### src/rtl/async_fifo_reader.sv
// -----------------------------------------------------------------------------
// async_fifo_reader
//
// Read-side adapter for the dual-clock FIFO. Pops words from the FIFO read
// port and presents them as a registered valid/ready stream in the rclk
// domain. The FIFO only drives data_out during the cycle its ren is
// accepted, so every popped word is captured on that same edge into a
// 2-entry skid buffer. Downstream back-pressure is absorbed without bubbles.
//
// Optional feature macro: FIFO_READER_CNT_EN
//   When defined, the rd_count port exists and counts delivered words
//   (wrapping modulo 2^CNT_WIDTH). When undefined, the port and the counter
//   are absent and all other behaviour is identical.
//
// Parameters:
//   WIDTH      data word width (must match the FIFO WIDTH)
//   CNT_WIDTH  width of the delivered-word counter (FIFO_READER_CNT_EN only)
//
// Ports:
//   rclk        in   read-domain clock, rising edge
//   reset       in   asynchronous active-high reset
//   fifo_empty  in   FIFO empty flag
//   fifo_data   in   FIFO data_out, meaningful only while fifo_ren=1
//   fifo_ren    out  FIFO read enable; a pop happens on every edge it is 1
//   m_valid     out  output word valid
//   m_ready     in   consumer ready
//   m_data      out  output word (head of the skid buffer)
//   rd_count    out  delivered-word count (FIFO_READER_CNT_EN only)
// -----------------------------------------------------------------------------
module async_fifo_reader #(
  parameter int WIDTH     = 8,
  parameter int CNT_WIDTH = 16
) (
  input  logic             rclk,
  input  logic             reset,
  input  logic             fifo_empty,
  input  logic [WIDTH-1:0] fifo_data,
  output logic             fifo_ren,
  output logic             m_valid,
  input  logic             m_ready,
  output logic [WIDTH-1:0] m_data
`ifdef FIFO_READER_CNT_EN
  ,
  output logic [CNT_WIDTH-1:0] rd_count
`endif
);

  typedef enum logic [1:0] {
    EMPTY = 2'd0,
    ONE   = 2'd1,
    TWO   = 2'd2
  } occ_t;

  occ_t             occ;
  logic [WIDTH-1:0] buf0;  // head word, drives m_data
  logic [WIDTH-1:0] buf1;  // skid word, filled only while the head is stalled
  logic             push;
  logic             pop;

  // The read request depends only on registered occupancy, the FIFO flag and
  // reset, so m_ready never reaches the FIFO combinationally. Keeping one
  // slot free whenever we ask guarantees the popped word always has a home.
  assign fifo_ren = !fifo_empty && (occ != TWO) && !reset;
  assign m_valid  = (occ != EMPTY);
  assign m_data   = buf0;

  assign push = fifo_ren;
  assign pop  = m_valid && m_ready;

  // NOTE: sequential state uses non-blocking assignments only, so every
  // register samples the pre-edge values of its neighbours (buf0 <= buf1
  // relies on this).
  always_ff @(posedge rclk or posedge reset) begin
    if (reset) begin
      // NOTE: the data buffers are reset too, because m_data must read as
      // zero out of reset; they are two words, not a memory array.
      occ  <= EMPTY;
      buf0 <= '0;
      buf1 <= '0;
    end else begin
      case (occ)
        EMPTY: begin
          if (push) begin
            buf0 <= fifo_data;
            occ  <= ONE;
          end
        end
        ONE: begin
          if (push && pop) begin
            // Head leaves and the new word replaces it directly.
            buf0 <= fifo_data;
          end else if (push) begin
            buf1 <= fifo_data;
            occ  <= TWO;
          end else if (pop) begin
            occ <= EMPTY;
          end
        end
        TWO: begin
          // fifo_ren is low in TWO, so only a pop can happen here.
          if (pop) begin
            buf0 <= buf1;
            occ  <= ONE;
          end
        end
        default: begin
          // Unused encoding: fall back to a clean empty buffer.
          occ <= EMPTY;
        end
      endcase
    end
  end

`ifdef FIFO_READER_CNT_EN
  always_ff @(posedge rclk or posedge reset) begin
    if (reset) begin
      rd_count <= '0;
    end else if (pop) begin
      rd_count <= rd_count + 1'b1;  // wraps naturally at 2^CNT_WIDTH
    end
  end
`endif

endmodule
### config.mk
export PLATFORM = asap7
export DESIGN_NAME = async_fifo_reader
export DESIGN_NICKNAME = d
export VERILOG_FILES = /design/src/rtl/async_fifo_reader.sv
export SDC_FILE = /design/constraint.sdc
export NUM_CORES = 1
export LEC_CHECK = 0
export BUFFER_PORTS_ARGS = -buffer_cell BUFx2_ASAP7_75t_R
export CAP_MARGIN = 20
export CORE_MARGIN = 1
export CORE_UTILIZATION = 45
export CORNER = WC
export CTS_BUF_LIST = BUFx16f_ASAP7_75t_R
export CTS_CLUSTER_DIAMETER = 30
export DETAILED_ROUTE_END_ITERATION = 10
export PLACE_DENSITY = 0.79
export SYNTH_ARGS = -nofsm -noshare
export SYNTH_HDL_FRONTEND = slang
export SYNTH_SLANG_ARGS = --single-unit
### constraint.sdc
# times in ps, capacitances in fF
create_clock -name rclk -period 830 [get_ports rclk]
set_input_delay 41.5 -clock rclk [delete_from_list [all_inputs] [get_ports rclk]]
set_output_delay 41.5 -clock rclk [all_outputs]
set_load 5 [all_outputs]
### asap7_excerpts/config.mk
# Excerpt of asap7/config.mk
# The design's config.mk overrides what is set with ?=.
export DONT_USE_CELLS          = *x1p*_ASAP7* *xp*_ASAP7*
export DONT_USE_CELLS          += SDF* ICG*
export MIN_ROUTING_LAYER       ?= M2
export MIN_CLK_ROUTING_LAYER   ?= M4
export MAX_ROUTING_LAYER       ?= M7
### asap7_excerpts/tech.lef
# Excerpt of asap7/lef/asap7_tech_1x_201209.lef
LAYER M1
  TYPE ROUTING ;
  DIRECTION VERTICAL ;
  PITCH 0.036 ;
  WIDTH 0.018 ;
END M1
LAYER M2
  TYPE ROUTING ;
  DIRECTION HORIZONTAL ;
  WIDTH 0.018 ;
  PITCH 0.045 0.036 ;
END M2
LAYER M3
  TYPE ROUTING ;
  DIRECTION VERTICAL ;
  PITCH 0.036 ;
  WIDTH 0.018 ;
END M3
LAYER M4
  TYPE ROUTING ;
  DIRECTION HORIZONTAL ;
  PITCH 0.048 ;
  WIDTH 0.024 ;
END M4
LAYER M5
  TYPE ROUTING ;
  DIRECTION VERTICAL ;
  PITCH 0.048 ;
  WIDTH 0.024 ;
END M5
LAYER M6
  TYPE ROUTING ;
  DIRECTION HORIZONTAL ;
  PITCH 0.064 ;
  WIDTH 0.032 ;
END M6
LAYER M7
  TYPE ROUTING ;
  DIRECTION VERTICAL ;
  PITCH 0.064 ;
  WIDTH 0.032 ;
  TYPE ROUTING ;
  DIRECTION VERTICAL ;
END M7
# Excerpt of asap7/lef/asap7sc7p5t_28_R_1x_220121a.lef
SITE asap7sc7p5t
  CLASS CORE ;
  SIZE 0.054 BY 0.270 ;
END asap7sc7p5t
### asap7_excerpts/setRC.tcl
# Excerpt of asap7/setRC.tcl
# Resistance in kohm and capacitance in fF, per um of wire. Final timing uses extracted values instead.
set_layer_rc -layer M2 -resistance 4.62311E-02 -capacitance 1.84542E-01
set_layer_rc -layer M3 -resistance 3.63251E-02 -capacitance 1.53955E-01
set_layer_rc -layer M4 -resistance 2.03083E-02 -capacitance 1.89434E-01
set_layer_rc -layer M5 -resistance 1.93005E-02 -capacitance 1.71593E-01
set_layer_rc -layer M6 -resistance 1.18619E-02 -capacitance 1.76146E-01
set_layer_rc -layer M7 -resistance 1.25311E-02 -capacitance 1.47030E-01
set_wire_rc -signal -resistance 3.23151E-02 -capacitance 1.73323E-01
set_wire_rc -clock -resistance 5.13971E-02 -capacitance 1.44549E-01
### asap7_excerpts/cells.lib
/* Parts of the Liberty data used for synthesis and timing (excerpt, values as in the source).
   Cells: for some kinds of gate, the type with the most instances after synthesis (run 1). Some
   cells of the worst setup path after layout (run 1) are included. Some of that path's arcs have
   their delay table, in full. Units and nominal conditions, the same in each file, are given once.
   Other cells, attributes and tables are omitted. */
/* asap7/lib/NLDM/asap7sc7p5t_INVBUF_RVT_SS_nldm_220122.lib.gz */
library (asap7sc7p5t_INVBUF_RVT_SS_nldm_211120) {
  delay_model : table_lookup;
  capacitive_load_unit (1,ff);
  leakage_power_unit : "1pW";
  time_unit : "1ps";
  voltage_unit : "1V";
  input_threshold_pct_fall : 50;
  input_threshold_pct_rise : 50;
  nom_temperature : 100;
  nom_voltage : 0.63;
  output_threshold_pct_fall : 50;
  output_threshold_pct_rise : 50;
  slew_lower_threshold_pct_fall : 10;
  slew_lower_threshold_pct_rise : 10;
  slew_upper_threshold_pct_fall : 90;
  slew_upper_threshold_pct_rise : 90;
  operating_conditions (PVT_0P63V_100C) {
    process : 1;
    temperature : 100;
    voltage : 0.63;
  }
  lu_table_template (delay_template_7x7_x1) {
    variable_1 : input_net_transition;
    variable_2 : total_output_net_capacitance;
  }
  cell (INVx1_ASAP7_75t_R) {
    area : 0.04374;
    leakage_power () {
      value : 707.158;
    }
    pin (Y) {
      direction : output;
      function : "!A";
    }
    pin (A) {
      direction : input;
      capacitance : 0.578766;
    }
  }
  cell (INVx4_ASAP7_75t_R) {
    area : 0.08748;
    pin (Y) {
      direction : output;
      function : "!A";
      timing () {
        related_pin : "A";
        timing_sense : negative_unate;
        timing_type : combinational;
        cell_fall (delay_template_7x7_x1) {
          index_1 ("5, 10, 20, 40, 80, 160, 320");
          index_2 ("2.88, 5.76, 11.52, 23.04, 46.08, 92.16, 184.32");
          values ( \
            "7.70976, 11.2413, 18.2451, 32.2159, 60.1782, 116.112, 227.898", \
            "9.56496, 13.1347, 20.1504, 34.0861, 62.0793, 117.882, 229.699", \
            "12.7485, 16.8706, 24.0388, 38.1007, 66.0984, 121.776, 233.512", \
            "17.1784, 22.9865, 31.6428, 45.6489, 73.6816, 129.7, 241.129", \
            "23.169, 31.2518, 43.417, 60.9618, 89.1489, 144.35, 255.389", \
            "31.1597, 42.3885, 59.3723, 84.2743, 119.596, 175.844, 287.706", \
            "41.7039, 57.6585, 81.3109, 115.935, 165.69, 236.954, 350.07" \
          );
        }
      }
    }
    pin (A) {
      direction : input;
      capacitance : 2.17094;
    }
  }
}
/* asap7/lib/NLDM/asap7sc7p5t_OA_RVT_SS_nldm_211120.lib.gz */
library (asap7sc7p5t_OA_RVT_SS_nldm_211120) {
  cell (OA21x2_ASAP7_75t_R) {
    area : 0.10206;
    leakage_power () {
      value : 2495.68;
    }
    pin (Y) {
      direction : output;
      function : "(A1 * B) + (A2 * B)";
    }
    pin (A1) {
      direction : input;
      capacitance : 0.513005;
    }
    pin (A2) {
      direction : input;
      capacitance : 0.542924;
    }
    pin (B) {
      direction : input;
      capacitance : 0.531608;
    }
  }
}
/* asap7/lib/NLDM/asap7sc7p5t_SEQ_RVT_SS_nldm_220123.lib */
library (asap7sc7p5t_SEQ_RVT_SS_nldm_220123) {
  cell (DFFASRHQNx1_ASAP7_75t_R) {
    area : 0.37908;
    leakage_power () {
      value : 4004.39;
    }
    pin (QN) {
      direction : output;
      function : "IQN";
    }
    pin (CLK) {
      direction : input;
      capacitance : 0.433982;
    }
    pin (D) {
      direction : input;
      capacitance : 0.527811;
    }
    pin (RESETN) {
      direction : input;
      capacitance : 0.704025;
    }
    pin (SETN) {
      direction : input;
      capacitance : 1.02641;
    }
    ff (IQN,IQNN) {
      clear : "!SETN";
      clocked_on : "CLK";
      next_state : "!D";
      preset : "!RESETN";
    }
  }
}
/* asap7/lib/NLDM/asap7sc7p5t_SIMPLE_RVT_SS_nldm_211120.lib.gz */
library (asap7sc7p5t_SIMPLE_RVT_SS_nldm_211120) {
  lu_table_template (delay_template_7x7_x1) {
    variable_1 : input_net_transition;
    variable_2 : total_output_net_capacitance;
  }
  cell (NAND2x1_ASAP7_75t_R) {
    area : 0.08748;
    leakage_power () {
      value : 1019.9;
    }
    pin (Y) {
      direction : output;
      function : "(!A) + (!B)";
      timing () {
        related_pin : "B";
        timing_sense : negative_unate;
        timing_type : combinational;
        cell_rise (delay_template_7x7_x1) {
          index_1 ("5, 10, 20, 40, 80, 160, 320");
          index_2 ("0.72, 1.44, 2.88, 5.76, 11.52, 23.04, 46.08");
          values ( \
            "12.3744, 17.2705, 26.6898, 45.2205, 82.0822, 155.694, 302.851", \
            "13.9611, 18.9133, 28.3629, 46.9443, 83.8282, 157.491, 304.64", \
            "17.548, 22.3197, 31.8669, 50.5575, 87.4359, 161.049, 308.168", \
            "23.1055, 29.3877, 39.2225, 57.8283, 94.6082, 168.332, 315.63", \
            "30.7731, 39.3122, 52.6255, 72.7843, 109.539, 182.741, 330.503", \
            "41.2719, 53.0757, 71.5333, 99.1841, 140.36, 213.306, 360.3", \
            "56.4957, 71.9807, 96.7436, 134.789, 192.036, 275.345, 422.132" \
          );
        }
      }
    }
    pin (A) {
      direction : input;
      capacitance : 0.924899;
    }
    pin (B) {
      direction : input;
      capacitance : 0.924444;
    }
  }
  cell (NOR2x1_ASAP7_75t_R) {
    area : 0.08748;
    leakage_power () {
      value : 1352.53;
    }
    pin (Y) {
      direction : output;
      function : "(!A * !B)";
    }
    pin (A) {
      direction : input;
      capacitance : 0.940205;
    }
    pin (B) {
      direction : input;
      capacitance : 0.955654;
    }
  }
}
-- The excerpt's cells in the synthesized netlist (run 1)
- cells by type (library cell ; number ; total area (um^2)):
    DFFASRHQNx1 ; 18 ; 6.823
    NAND2x1 ; 10 ; 0.875
    NOR2x1 ; 10 ; 0.875
    INVx1 ; 10 ; 0.437
    OA21x2 ; 9 ; 0.919
    INVx4 ; 1 ; 0.087
    types not in the excerpt (16) ; 27 ; 3.528
    all cells ; 85 ; 13.545

-- Worst setup path after layout (run 1), arc by arc
Loads are pin plus wire capacitance. Wire resistance can move a delay away from a plain table lookup.
- path kind: reg-to-reg
- launch clock arrival: 49.2 ps
- arcs (library cell ; arc ; edge in and out ; input wire delay (ps) ; input slew (ps) ; output load (fF) ; arc delay (ps)):
    DFFASRHQNx1 ; CLK -> QN ; rise -> rise ; 0.0 ; 13.9 ; 7.45 ; 133.7
    INVx4 ; A -> Y ; rise -> fall ; 0.8 ; 127.5 ; 1.21 ; 22.1
    OR5x1 ; A -> Y ; fall -> fall ; 0.1 ; 26.2 ; 15.25 ; 147.1
    NAND2x1 ; B -> Y ; fall -> rise ; 1.8 ; 177.1 ; 0.61 ; 41.0
    OA21x2 ; B -> Y ; rise -> rise ; 0.0 ; 47.8 ; 0.79 ; 39.1
- data arrival time: 435.2 ps
- data required time: 846.4 ps
- slack: 411.3 ps

==> reports/summary.md, run 1 <==
Finish
* 0 — number of antenna diodes
* 40.0% — fraction of final layout cells with drive strength greater than 1
* 21 x BUFx2_ASAP7_75t_R, 18 x DFFASRHQNx1_ASAP7_75t_R, 18 x TIEHIx1_ASAP7_75t_R — most frequent cells in the layout
* 25.9% — Area Overhead vs Synth
* 133 — net total in the final layout
* BUFx2_ASAP7_75t_R — most frequent standard cell in the layout excluding fill and tap cells
* 146 — fill cell total of the finished layout
* 57.9% — Final Core Density

Setup path
* 846 ps — Worst EP required
* OR5x1_ASAP7_75t_R — cell type of the slowest stage on the worst timing path
* reg2reg — class of the most critical setup path
* INVx4 > OR5x1 > NAND2x1 > OA21x2 — cell-by-cell trace of the critical path
* 17 — Crit Path Max Fanout
* flop — element type at the critical path start
* flop — CP endpoint kind
* 435 ps — CP Data Arrival Time
* 147 ps — peak per-stage delay on the critical path

Clocking
* 0 — post-CTS setup buffers
* 49 ps — clock insertion delay at the later pin of the skew report
* 14 ps — clock slew at the register clock pins of the worst setup and hold paths
* 0 — quantity of gates resized following cts
* 0 — number of hold buffers added after cts
* 18 — clock sinks
* 3 — CTS buffer count
* done — CTS tree
* 1 — total number of H-tree levels
* BUFx16f_ASAP7_75t_R — clk root buf
* 2 — clock tree buffer depth

Placed design
* 158 µm — HPWL after DPL
* 21 — Port Buf Inserts
* 0.481 — Placer Congestion

STA
* 50.5% — share of the clock period used by the worst path
* 0 — final-report hold violation count
* 30.9 ps — final hold slack
* 0 — final count of negative-setup-slack endpoints
* 0 — final number of max-transition violations
* 419 ps — Tmin final
* 1.66 ps — worst setup skew after layout
* 26.6% — Slew HR
* no — unrepaired setup endpoints after global routing
* 2390 MHz — maximum achievable frequency
* 235 ps — worst-margin pin slew
* 0 ps — Setup Total Neg Slack

Routing
* 1.36 µm — routed wire length per instance
* 0 — post-detailed-route DRC marker count
* 4 — detailed-router iteration count before antenna repair
* 0 — post-route ant nets
* 218 µm — total wirelength of the detailed-routed design
* 893 — total number of vias
* 5.58 — Avg Vias per Cell
* 27 — count of routing violations after the opening detailed-route iteration

Synth
* 22 — count of cell types in the netlist
* 85 — instance count of the mapped netlist
* DFFASRHQNx1_ASAP7_75t_R — dominant cell type by area after synthesis
* 13.5 µm² — mapped cell area
* 18 — total of flip-flops plus latches after synthesis
* 1 — Yosys warnings
* 50.4% — fraction of synthesized cell area taken by the top area cell type
* 50.4% — proportion of synthesized chip area in sequential cells
* DFFASRHQNx1_ASAP7_75t_R 50%, AO221x2_ASAP7_75t_R 9.5%, OA21x2_ASAP7_75t_R 6.8% — cell types with the largest area share after synthesis
* 0.159 µm² — Avg Cell Area, Syn

Power
* 155 nW — Static Leakage
* 4790 mW/mm² — total power divided by cell area
* 0.0000816 W — post-layout total power
* 3.10 mV — worst IR drop on VDD

Min path
* in2reg — path class of the lowest-slack min-delay path

Floorplanning
* 56.0 µm² — total die area
* 7.49 µm — horizontal die dimension
* 46.0% — initial cell density of the core
* 7.49 µm — overall die height
* 29.5 µm² — floorplan core area
* 22 — Top-Level Pins
* 20 — num rows

GRT
* 371 µm — wire length of the first global-routing pass
* 841 — via count of the first global-routing pass
* 0 — global route overflow
* 5.21% — GR Util All Layers
* 19 — largest net degree at the start of global routing

Status
* complete, no violations — result of the run

Flow run
* 0 — Max-cap violations

## power breakdown
part           switching (W)  internal [W]
clock network     0.00000774     0.0000198
registers         0.00000413     0.0000269
logic              0.0000120     0.0000110
## cells by family (layout without fill, tap and decap cells)
family                 Yosys count  in the layout  share of synthesized area [%]
AO/OA/AOI/OAI                   21             21                           19.4
buffers and inverters           18             36                           10.9
flip-flops                      18             18                           50.4
other                            1             18                          0.323
AND/OR/NAND/NOR                 27             27                           19.1
## worst paths after layout
check                             startpoint         to  slack [ps]  cells after the start
worst max-delay path                  occ[1]    buf1[4]         411                      4
worst min-delay path            fifo_data[3]    buf1[3]          31                      2
worst max register to register        occ[1]    buf1[4]         411                      4
worst min register to register       buf1[4]    buf1[4]         107                      2
max in group asynchronous              reset  m_data[6]         725                      2
min in group asynchronous              reset  m_data[1]          61                      2
## through the flow
stage               cells  setup slack [ps]  cell area (µm²)
floorplan             102               492             14.3
global placement      156               420             16.0
global route          160               394             17.1
CTS                   160               411             17.1
finish                160               411             17.1
detailed placement    156               413             16.0
## area by class of cell
| cell class | count | area [µm²] | area share, % |
|---|---|---|---|
| clock buffer | 3 | 0.962 | 5.64 |
| clock inverter | 1 | 0.0583 | 0.342 |
| inverter | 11 | 0.525 | 3.08 |
| multi-input combinational | 48 | 5.21 | 30.5 |
| sequential | 18 | 6.82 | 40.0 |
| tap | 40 | 1.17 | 6.84 |
| tie | 18 | 0.787 | 4.62 |
| timing repair buffer | 21 | 1.53 | 8.97 |
## metal layers
metal / global-route usage, % / vias up / wire length [µm]
M1: - / 331 / -
M2: 11.9 / 495 / 89
M3: 8.91 / 56 / 97
M4: 2.83 / 11 / 24
M5: 2.30 / 0 / 8
M6: 0 / 0 / 0
M7: 0 / - / 0
## sequential cells by signal, summed over array words and instances, names as in the netlist
signal / flops
m_data: 8
buf1: 8
occ: 2
## worst max-delay path, delay by kind of cell, from the launching register on
kind,cells,cell delay (ps)
buf+inv,1,22
flops,1,134
simple gates,2,188
compound gates,1,39
## cell usage after synthesis, drive strengths merged
| master | n |
|---|---|
| AND2 | 1 |
| AO21 | 2 |
| AO22 | 1 |
| AO221 | 8 |
| BUF | 7 |
| DFFASRHQN | 18 |
| INV | 11 |
| NAND2 | 11 |
| NOR2 | 11 |
| NOR3 | 1 |
| OA21 | 9 |
| OA211 | 1 |
| OR2 | 1 |
| OR3 | 1 |
| OR5 | 1 |
| TIEHI | 1 |
No activity file was read; power rests on OpenSTA's default activity.
==> run 2: changes to the inputs <==
Settings changed: ABC_AREA set to 1, PLACE_DENSITY 0.79 to 0.8.
Clock period 830 ps to 360 ps, I/O delays scaled along.
==> run 2 against run 1 <==
Net effect: clock skew rose by 0.46 ps; flip-flop and latch count did not move; global-route usage rose by 0.49 points; synthesized area rose by 22%; sequential share of layout area fell by 7.2 points; die area rose by 16%; count of clock-buffer cells in the layout did not move; clock power rose by 130%; non-clock buffer count rose by 4; largest cell class is now multi-input gates; largest power group is now combinational cells.
==> reports/summary.md, run 2 <==
Status
* complete, no violations — result of the run

Setup path
* 358 ps — CP Data Arrival Time
* reg2reg — class of the most critical setup path
* OAI21x1_ASAP7_75t_R — critical path's most frequent cell
* flip-flops — family of cells with the greatest summed delay on the critical path
* 16 ps — setup slack, reg-to-reg
* BUFx3 > NAND2x1 > OAI21x1 > OAI21x1 — cell-by-cell trace of the critical path
* flop — element type at the critical path start
* 109 ps — peak per-stage delay on the critical path
* buf1[7] — endpoint of the worst register-to-register path
* occ[1] — first element of the critical path
* flop — CP endpoint kind
* occ[1] — worst reg2reg path startpoint
* DFFASRHQNx1_ASAP7_75t_R — cell type of the slowest stage on the worst timing path
* 4 — total number of cells along the worst setup path
* 4 — count of cells along the worst register-to-register path
* 11 — Crit Path Max Fanout
* 1 — crit path buf inv count
* 374 ps — Worst EP required
* buf1[7] — crit path capture

Synth
* DFFASRHQNx1_ASAP7_75t_R — Top FF cell, synth
* 16 — count of cell types in the netlist
* OAI21x1_ASAP7_75t_R — most common cell in the synthesized netlist
* 126 — instance count of the mapped netlist
* DFFASRHQNx1_ASAP7_75t_R — dominant cell type by area after synthesis
* DFFASRHQNx1_ASAP7_75t_R 41%, OAI21x1_ASAP7_75t_R 25%, NAND2x1_ASAP7_75t_R 15% — cell types with the largest area share after synthesis
* 18 — total of flip-flops plus latches after synthesis
* 16.5 µm² — mapped cell area
* 100% — async set or reset register ratio after synthesis
* 41.3% — proportion of synthesized chip area in sequential cells
* 0.131 µm² — Avg Cell Area, Syn
* 1 — Yosys warnings
* 36 x OAI21x1_ASAP7_75t_R, 28 x INVx1_ASAP7_75t_R, 28 x NAND2x1_ASAP7_75t_R, 18 x DFFASRHQNx1_ASAP7_75t_R, 3 x NOR2x1_ASAP7_75t_R — most common library cells after synthesis
* 41.3% — fraction of synthesized cell area taken by the top area cell type

Floorplanning
* 22 — Top-Level Pins
* 65.0 µm² — total die area
* 35.6 µm² — floorplan core area
* 46.4% — initial cell density of the core
* 8.06 µm — overall die height
* 8.06 µm — horizontal die dimension
* 22 — num rows

Min path
* in2reg — path class of the lowest-slack min-delay path
* fifo_data[0] — worst hold start

Power
* 0.000125 W — Internal Dissipation
* 35.5% — net switching fraction of the power
* 34.6% — power share of the combinational group
* 3.07 mV — worst IR drop on VDD
* 0.000194 W — post-layout total power
* 33.3% — share of total power in sequential cells
* 9350 mW/mm² — total power divided by cell area
* 180 nW — Static Leakage
* 32.1% — clock share of power
* 0.0000689 W — net load switching power

Routing
* 262 µm — total wirelength of the detailed-routed design
* 5.18 — Avg Vias per Cell
* 0 — post-detailed-route DRC marker count
* 125 µm — wire length on M3
* 2 — detailed-router iteration count before antenna repair
* 16 µm — wire length on M4
* 0 — post-route ant nets
* 1.25 µm — routed wire length per instance
* 24 — count of routing violations after the opening detailed-route iteration
* 108 µm — M2 Wirelength
* 1088 — total number of vias

STA
* 0 ps — Setup Total Neg Slack
* 235 ps — worst-margin pin slew
* 0 — final-report hold violation count
* 344 ps — Tmin final
* 95.5% — share of the clock period used by the worst path
* 0 — final count of negative-setup-slack endpoints
* no — unrepaired setup endpoints after global routing
* 1.40 ps — final hold slack
* 26.7% — Slew HR
* 0 — final number of max-transition violations
* 2910 MHz — maximum achievable frequency
* 2.12 ps — worst setup skew after layout

GRT
* 5.70% — GR Util All Layers
* M2 — GRT busiest layer
* 19 — largest net degree at the start of global routing
* 473 µm — wire length of the first global-routing pass
* 10.5% — M3 Resource Use GR
* 12.7% — grt M2 use
* 1109 — via count of the first global-routing pass
* 0 — global route overflow
* 2.39% — grt M4 use

Finish
* 180 — net total in the final layout
* 19.9% — fraction of final layout cells with drive strength greater than 1
* 36 x OAI21x1_ASAP7_75t_R, 28 x INVx1_ASAP7_75t_R, 27 x NAND2x1_ASAP7_75t_R, 23 x BUFx2_ASAP7_75t_R — most frequent cells in the layout
* 0 — number of antenna diodes
* OAI21x1_ASAP7_75t_R — most frequent standard cell in the layout excluding fill and tap cells
* 25.7% — Area Overhead vs Synth

Clocking
* done — CTS tree
* 50 ps — clock insertion delay at the later pin of the skew report
* BUFx16f_ASAP7_75t_R — clk root buf
* 1 — total number of H-tree levels
* 18 — clock sinks
* 2 — clock tree buffer depth
* 14 ps — clock slew at the register clock pins of the worst setup and hold paths
* 3 — CTS buffer count

Placed design
* 0.469 — Placer Congestion
* 21 — Port Buf Inserts
* 205 µm — HPWL after DPL

Flow run
* 0 — Max-cap violations

run 2: worst min path at each step:
stage	end	slack, ps	cells after the start
3_5_place_dp	occ[1]	52	2
6_report	buf1[0]	1	3
2_1_floorplan	occ[1]	10	1
3_3_place_gp	occ[1]	51	2
5_1_grt	buf1[4]	4	3
4_1_cts	buf1[0]	1	3
run 2: tightest hold or removal path, delay by kind of cell:
family / cells / cell delay [ps]
compound gates: 1 / 13
buf+inv: 2 / 40
run 2: logic make-up (layout without fill, tap and decap cells):
kind of cell | Yosys count | count (layout) | share of synthesized area, %
other | 1 | 18 | 0.265
and+or+nand+nor | 36 | 36 | 20.4
AOI/OAI and AO/OA | 37 | 37 | 26.1
buffers and inverters | 34 | 57 | 12.0
DFF | 18 | 18 | 41.3
run 2: power groups by stage:
stage               Combinational (W)  Sequential (W)  Clock [W]
finish                      0.0000671       0.0000647  0.0000624
global placement            0.0000639       0.0000663          0
detailed placement          0.0000649       0.0000664          0
CTS                         0.0000678       0.0000649  0.0000624
global route                0.0000714       0.0000655  0.0000637
floorplan                   0.0000561       0.0000643          0
run 2: repair_timing:
item                                    CTS  global route
endpoints found under the setup margin    1             0
endpoints found under the hold margin     1             0
gates resized for setup                   1             0
setup buffers                             1             0
hold buffers                              1             0
run 2: per-stage QoR:
step / worst slack, ps / cell area [µm²] / cells / utilization [%]
6_report: 16.3 / 20.8 / 210 / 58.4
4_1_cts: 21.4 / 20.8 / 210 / 58.4
2_1_floorplan: 29.9 / 17.3 / 143 / -
5_1_grt: 4.54 / 20.8 / 210 / 58.4
3_3_place_gp: 6.50 / 19.6 / 205 / 54.9
3_5_place_dp: 3.69 / 19.6 / 205 / 54.9
run 2: cell type report:
type / count / area, µm²
fillers: 191 / 14.8
multi-input cells: 73 / 7.74
flip-flops and latches: 18 / 6.82
repair buffers: 25 / 1.91
inverters: 29 / 1.28
well taps: 44 / 1.28
clock buffers: 3 / 0.962
tie cells: 18 / 0.787
run 2: metal layers:
metal | vias to the layer above | part of all wire, %
M2 | 595 | 41
M6 | 0 | 0
M3 | 36 | 48
M7 | - | 0
M4 | 13 | 6.1
M1 | 444 | -
M5 | 0 | 4.6
==> run 3: changes to the inputs <==
Settings changed: CELL_PAD_IN_SITES_DETAIL_PLACEMENT set to 1, CELL_PAD_IN_SITES_GLOBAL_PLACEMENT set to 2, CORE_UTILIZATION 45 to 33, PLACE_DENSITY 0.8 to 0.87.
==> run 3 against run 2 <==
Net effect: global-route usage is 0.65 points lower; count of clock-buffer cells in the layout stayed put; fmax is 2.2% higher; clock skew is 0.13 ps lower; cell count is 5.2% higher; sequential power hardly changed; critical path type unchanged; largest power group unchanged.
==> reports/summary.md, run 3 (synthesis gave the netlist of run 2 again) <==
Setup path
* 375 ps — Worst EP required
* 1 — crit path buf inv count
* OAI21x1_ASAP7_75t_R — critical path's most frequent cell
* 10 — Crit Path Max Fanout
* reg2reg — class of the most critical setup path
* flip-flops — family of cells with the greatest summed delay on the critical path
* flop — element type at the critical path start
* BUFx2 > NAND2x2 > OAI21x1 > OAI21x1 — cell-by-cell trace of the critical path
* 351 ps — CP Data Arrival Time
* flop — CP endpoint kind
* 116 ps — peak per-stage delay on the critical path
* DFFASRHQNx1_ASAP7_75t_R — cell type of the slowest stage on the worst timing path

STA
* 93.4% — share of the clock period used by the worst path
* 2.00 ps — worst setup skew after layout
* 2970 MHz — maximum achievable frequency
* 336 ps — Tmin final
* 0.0483 ps — final hold slack
* 0 — final number of max-transition violations
* 0 — final count of negative-setup-slack endpoints
* 243 ps — worst-margin pin slew
* 0 — final-report hold violation count
* 23.8 ps — worst setup margin
* no — unrepaired setup endpoints after global routing
* 23.9% — Slew HR

GRT
* 5.05% — GR Util All Layers
* 19 — largest net degree at the start of global routing
* 1133 — via count of the first global-routing pass
* 499 µm — wire length of the first global-routing pass
* 0 — global route overflow

Power
* 184 nW — Static Leakage
* 9270 mW/mm² — total power divided by cell area
* 2.56 mV — worst IR drop on VDD

Clocking
* BUFx16f_ASAP7_75t_R — clk root buf
* 1 — total number of H-tree levels
* 2 — clock tree buffer depth
* 3 — CTS buffer count
* 14 ps — clock slew at the register clock pins of the worst setup and hold paths
* 50 ps — clock insertion delay at the later pin of the skew report
* 18 — clock sinks
* done — CTS tree

Floorplanning
* 9.08 µm — horizontal die dimension
* 47.4 µm² — floorplan core area
* 9.08 µm — overall die height
* 22 — Top-Level Pins
* 34.9% — initial cell density of the core
* 82.4 µm² — total die area
* 25 — num rows

Finish
* 184 — net total in the final layout
* 36 x OAI21x1_ASAP7_75t_R, 28 x INVx1_ASAP7_75t_R, 28 x BUFx2_ASAP7_75t_R, 27 x NAND2x1_ASAP7_75t_R — most frequent cells in the layout
* 28.8% — Area Overhead vs Synth
* 22.2% — fraction of final layout cells with drive strength greater than 1
* 0 — number of antenna diodes
* OAI21x1_ASAP7_75t_R — most frequent standard cell in the layout excluding fill and tap cells

Routing
* 109 µm — M2 Wirelength
* 15 — count of routing violations after the opening detailed-route iteration
* 1106 — total number of vias
* 0 — post-detailed-route DRC marker count
* M5 — uppermost signal routing layer after detailed routing
* 0 — post-route ant nets
* 1.33 µm — routed wire length per instance
* 25 µm — wire length on M4
* 5.00 — Avg Vias per Cell
* 294 µm — total wirelength of the detailed-routed design
* 143 µm — wire length on M3
* 2 — detailed-router iteration count before antenna repair

Flow run
* 0 — Max-cap violations

Min path
* in2reg — path class of the lowest-slack min-delay path

Placed design
* 0.480 — Placer Congestion
* 235 µm — HPWL after DPL
* 21 — Port Buf Inserts
* -11.3 ps — Worst Setup Slack post-DPL

Status
* complete, no violations — result of the run

==> run 3: area by class of cell <==
class / count / area (µm²)
inverter: 29 / 1.28
clock buffer: 3 / 0.962
clock inverter: 1 / 0.0583
timing repair buffer: 29 / 2.19
fill: 331 / 26.1
sequential: 18 / 6.82
tap: 50 / 1.46
multi-input combinational: 73 / 7.74
tie: 18 / 0.787
==> run 3: what timing repair did <==
item	4_1_cts	5_1_grt
endpoints found under the setup margin	8	3
hold buffers	2	0
endpoints found under the hold margin	2	0
setup buffers	0	1
gates cloned	0	0
resized for setup	1	0
==> run 3: routing by layer <==
metal  GRT usage [%]  vias to the layer above
M1                 -                      453
M2              10.2                      600
M3              9.66                       39
M4              2.43                       14
M5              2.54                        0
M6                 0                        0
M7                 0                        -
==> run 3: metrics by stage <==
stage | power, W | util [%] | setup TNS (ps) | instance area, µm² | cells
global route | 0.000205 | 45.0 | 0 | 21.3 | 221
CTS | 0.000199 | 44.6 | 0 | 21.2 | 220
detailed placement | 0.000133 | 42.1 | -86.1 | 19.9 | 214
finish | 0.000197 | 45.0 | 0 | 21.3 | 221
global placement | 0.000132 | 42.1 | -0.808 | 19.9 | 214
floorplan | 0.000120 | - | 0 | 17.3 | 143
==> run 3: final timing paths <==
check / startpoint / endpoint / slack [ps] / depth (start not counted)
setup / recovery: occ[1] / buf1[3] / 24 / 4
hold / removal: fifo_data[0] / buf1[0] / 0.05 / 3
setup reg to reg: occ[1] / buf1[3] / 24 / 4
hold reg to reg: m_data[7] / m_data[7] / 103 / 3
max in group asynchronous: reset / m_data[5] / 279 / 2
min in group asynchronous: reset / m_data[0] / 38 / 2
==> run 3: worst min-delay path, delay by kind of cell <==
kind	cells	cell delay [ps]
buffers and inverters	2	40
AO/OA/AOI/OAI	1	13
==> run 3: report_power, final <==
part	internal [W]	switching [W]	total [W]
sequential	0.0000577	0.00000697	0.0000647
combinational	0.0000234	0.0000448	0.0000684
clock	0.0000456	0.0000188	0.0000644
total	0.000127	0.0000706	0.000197
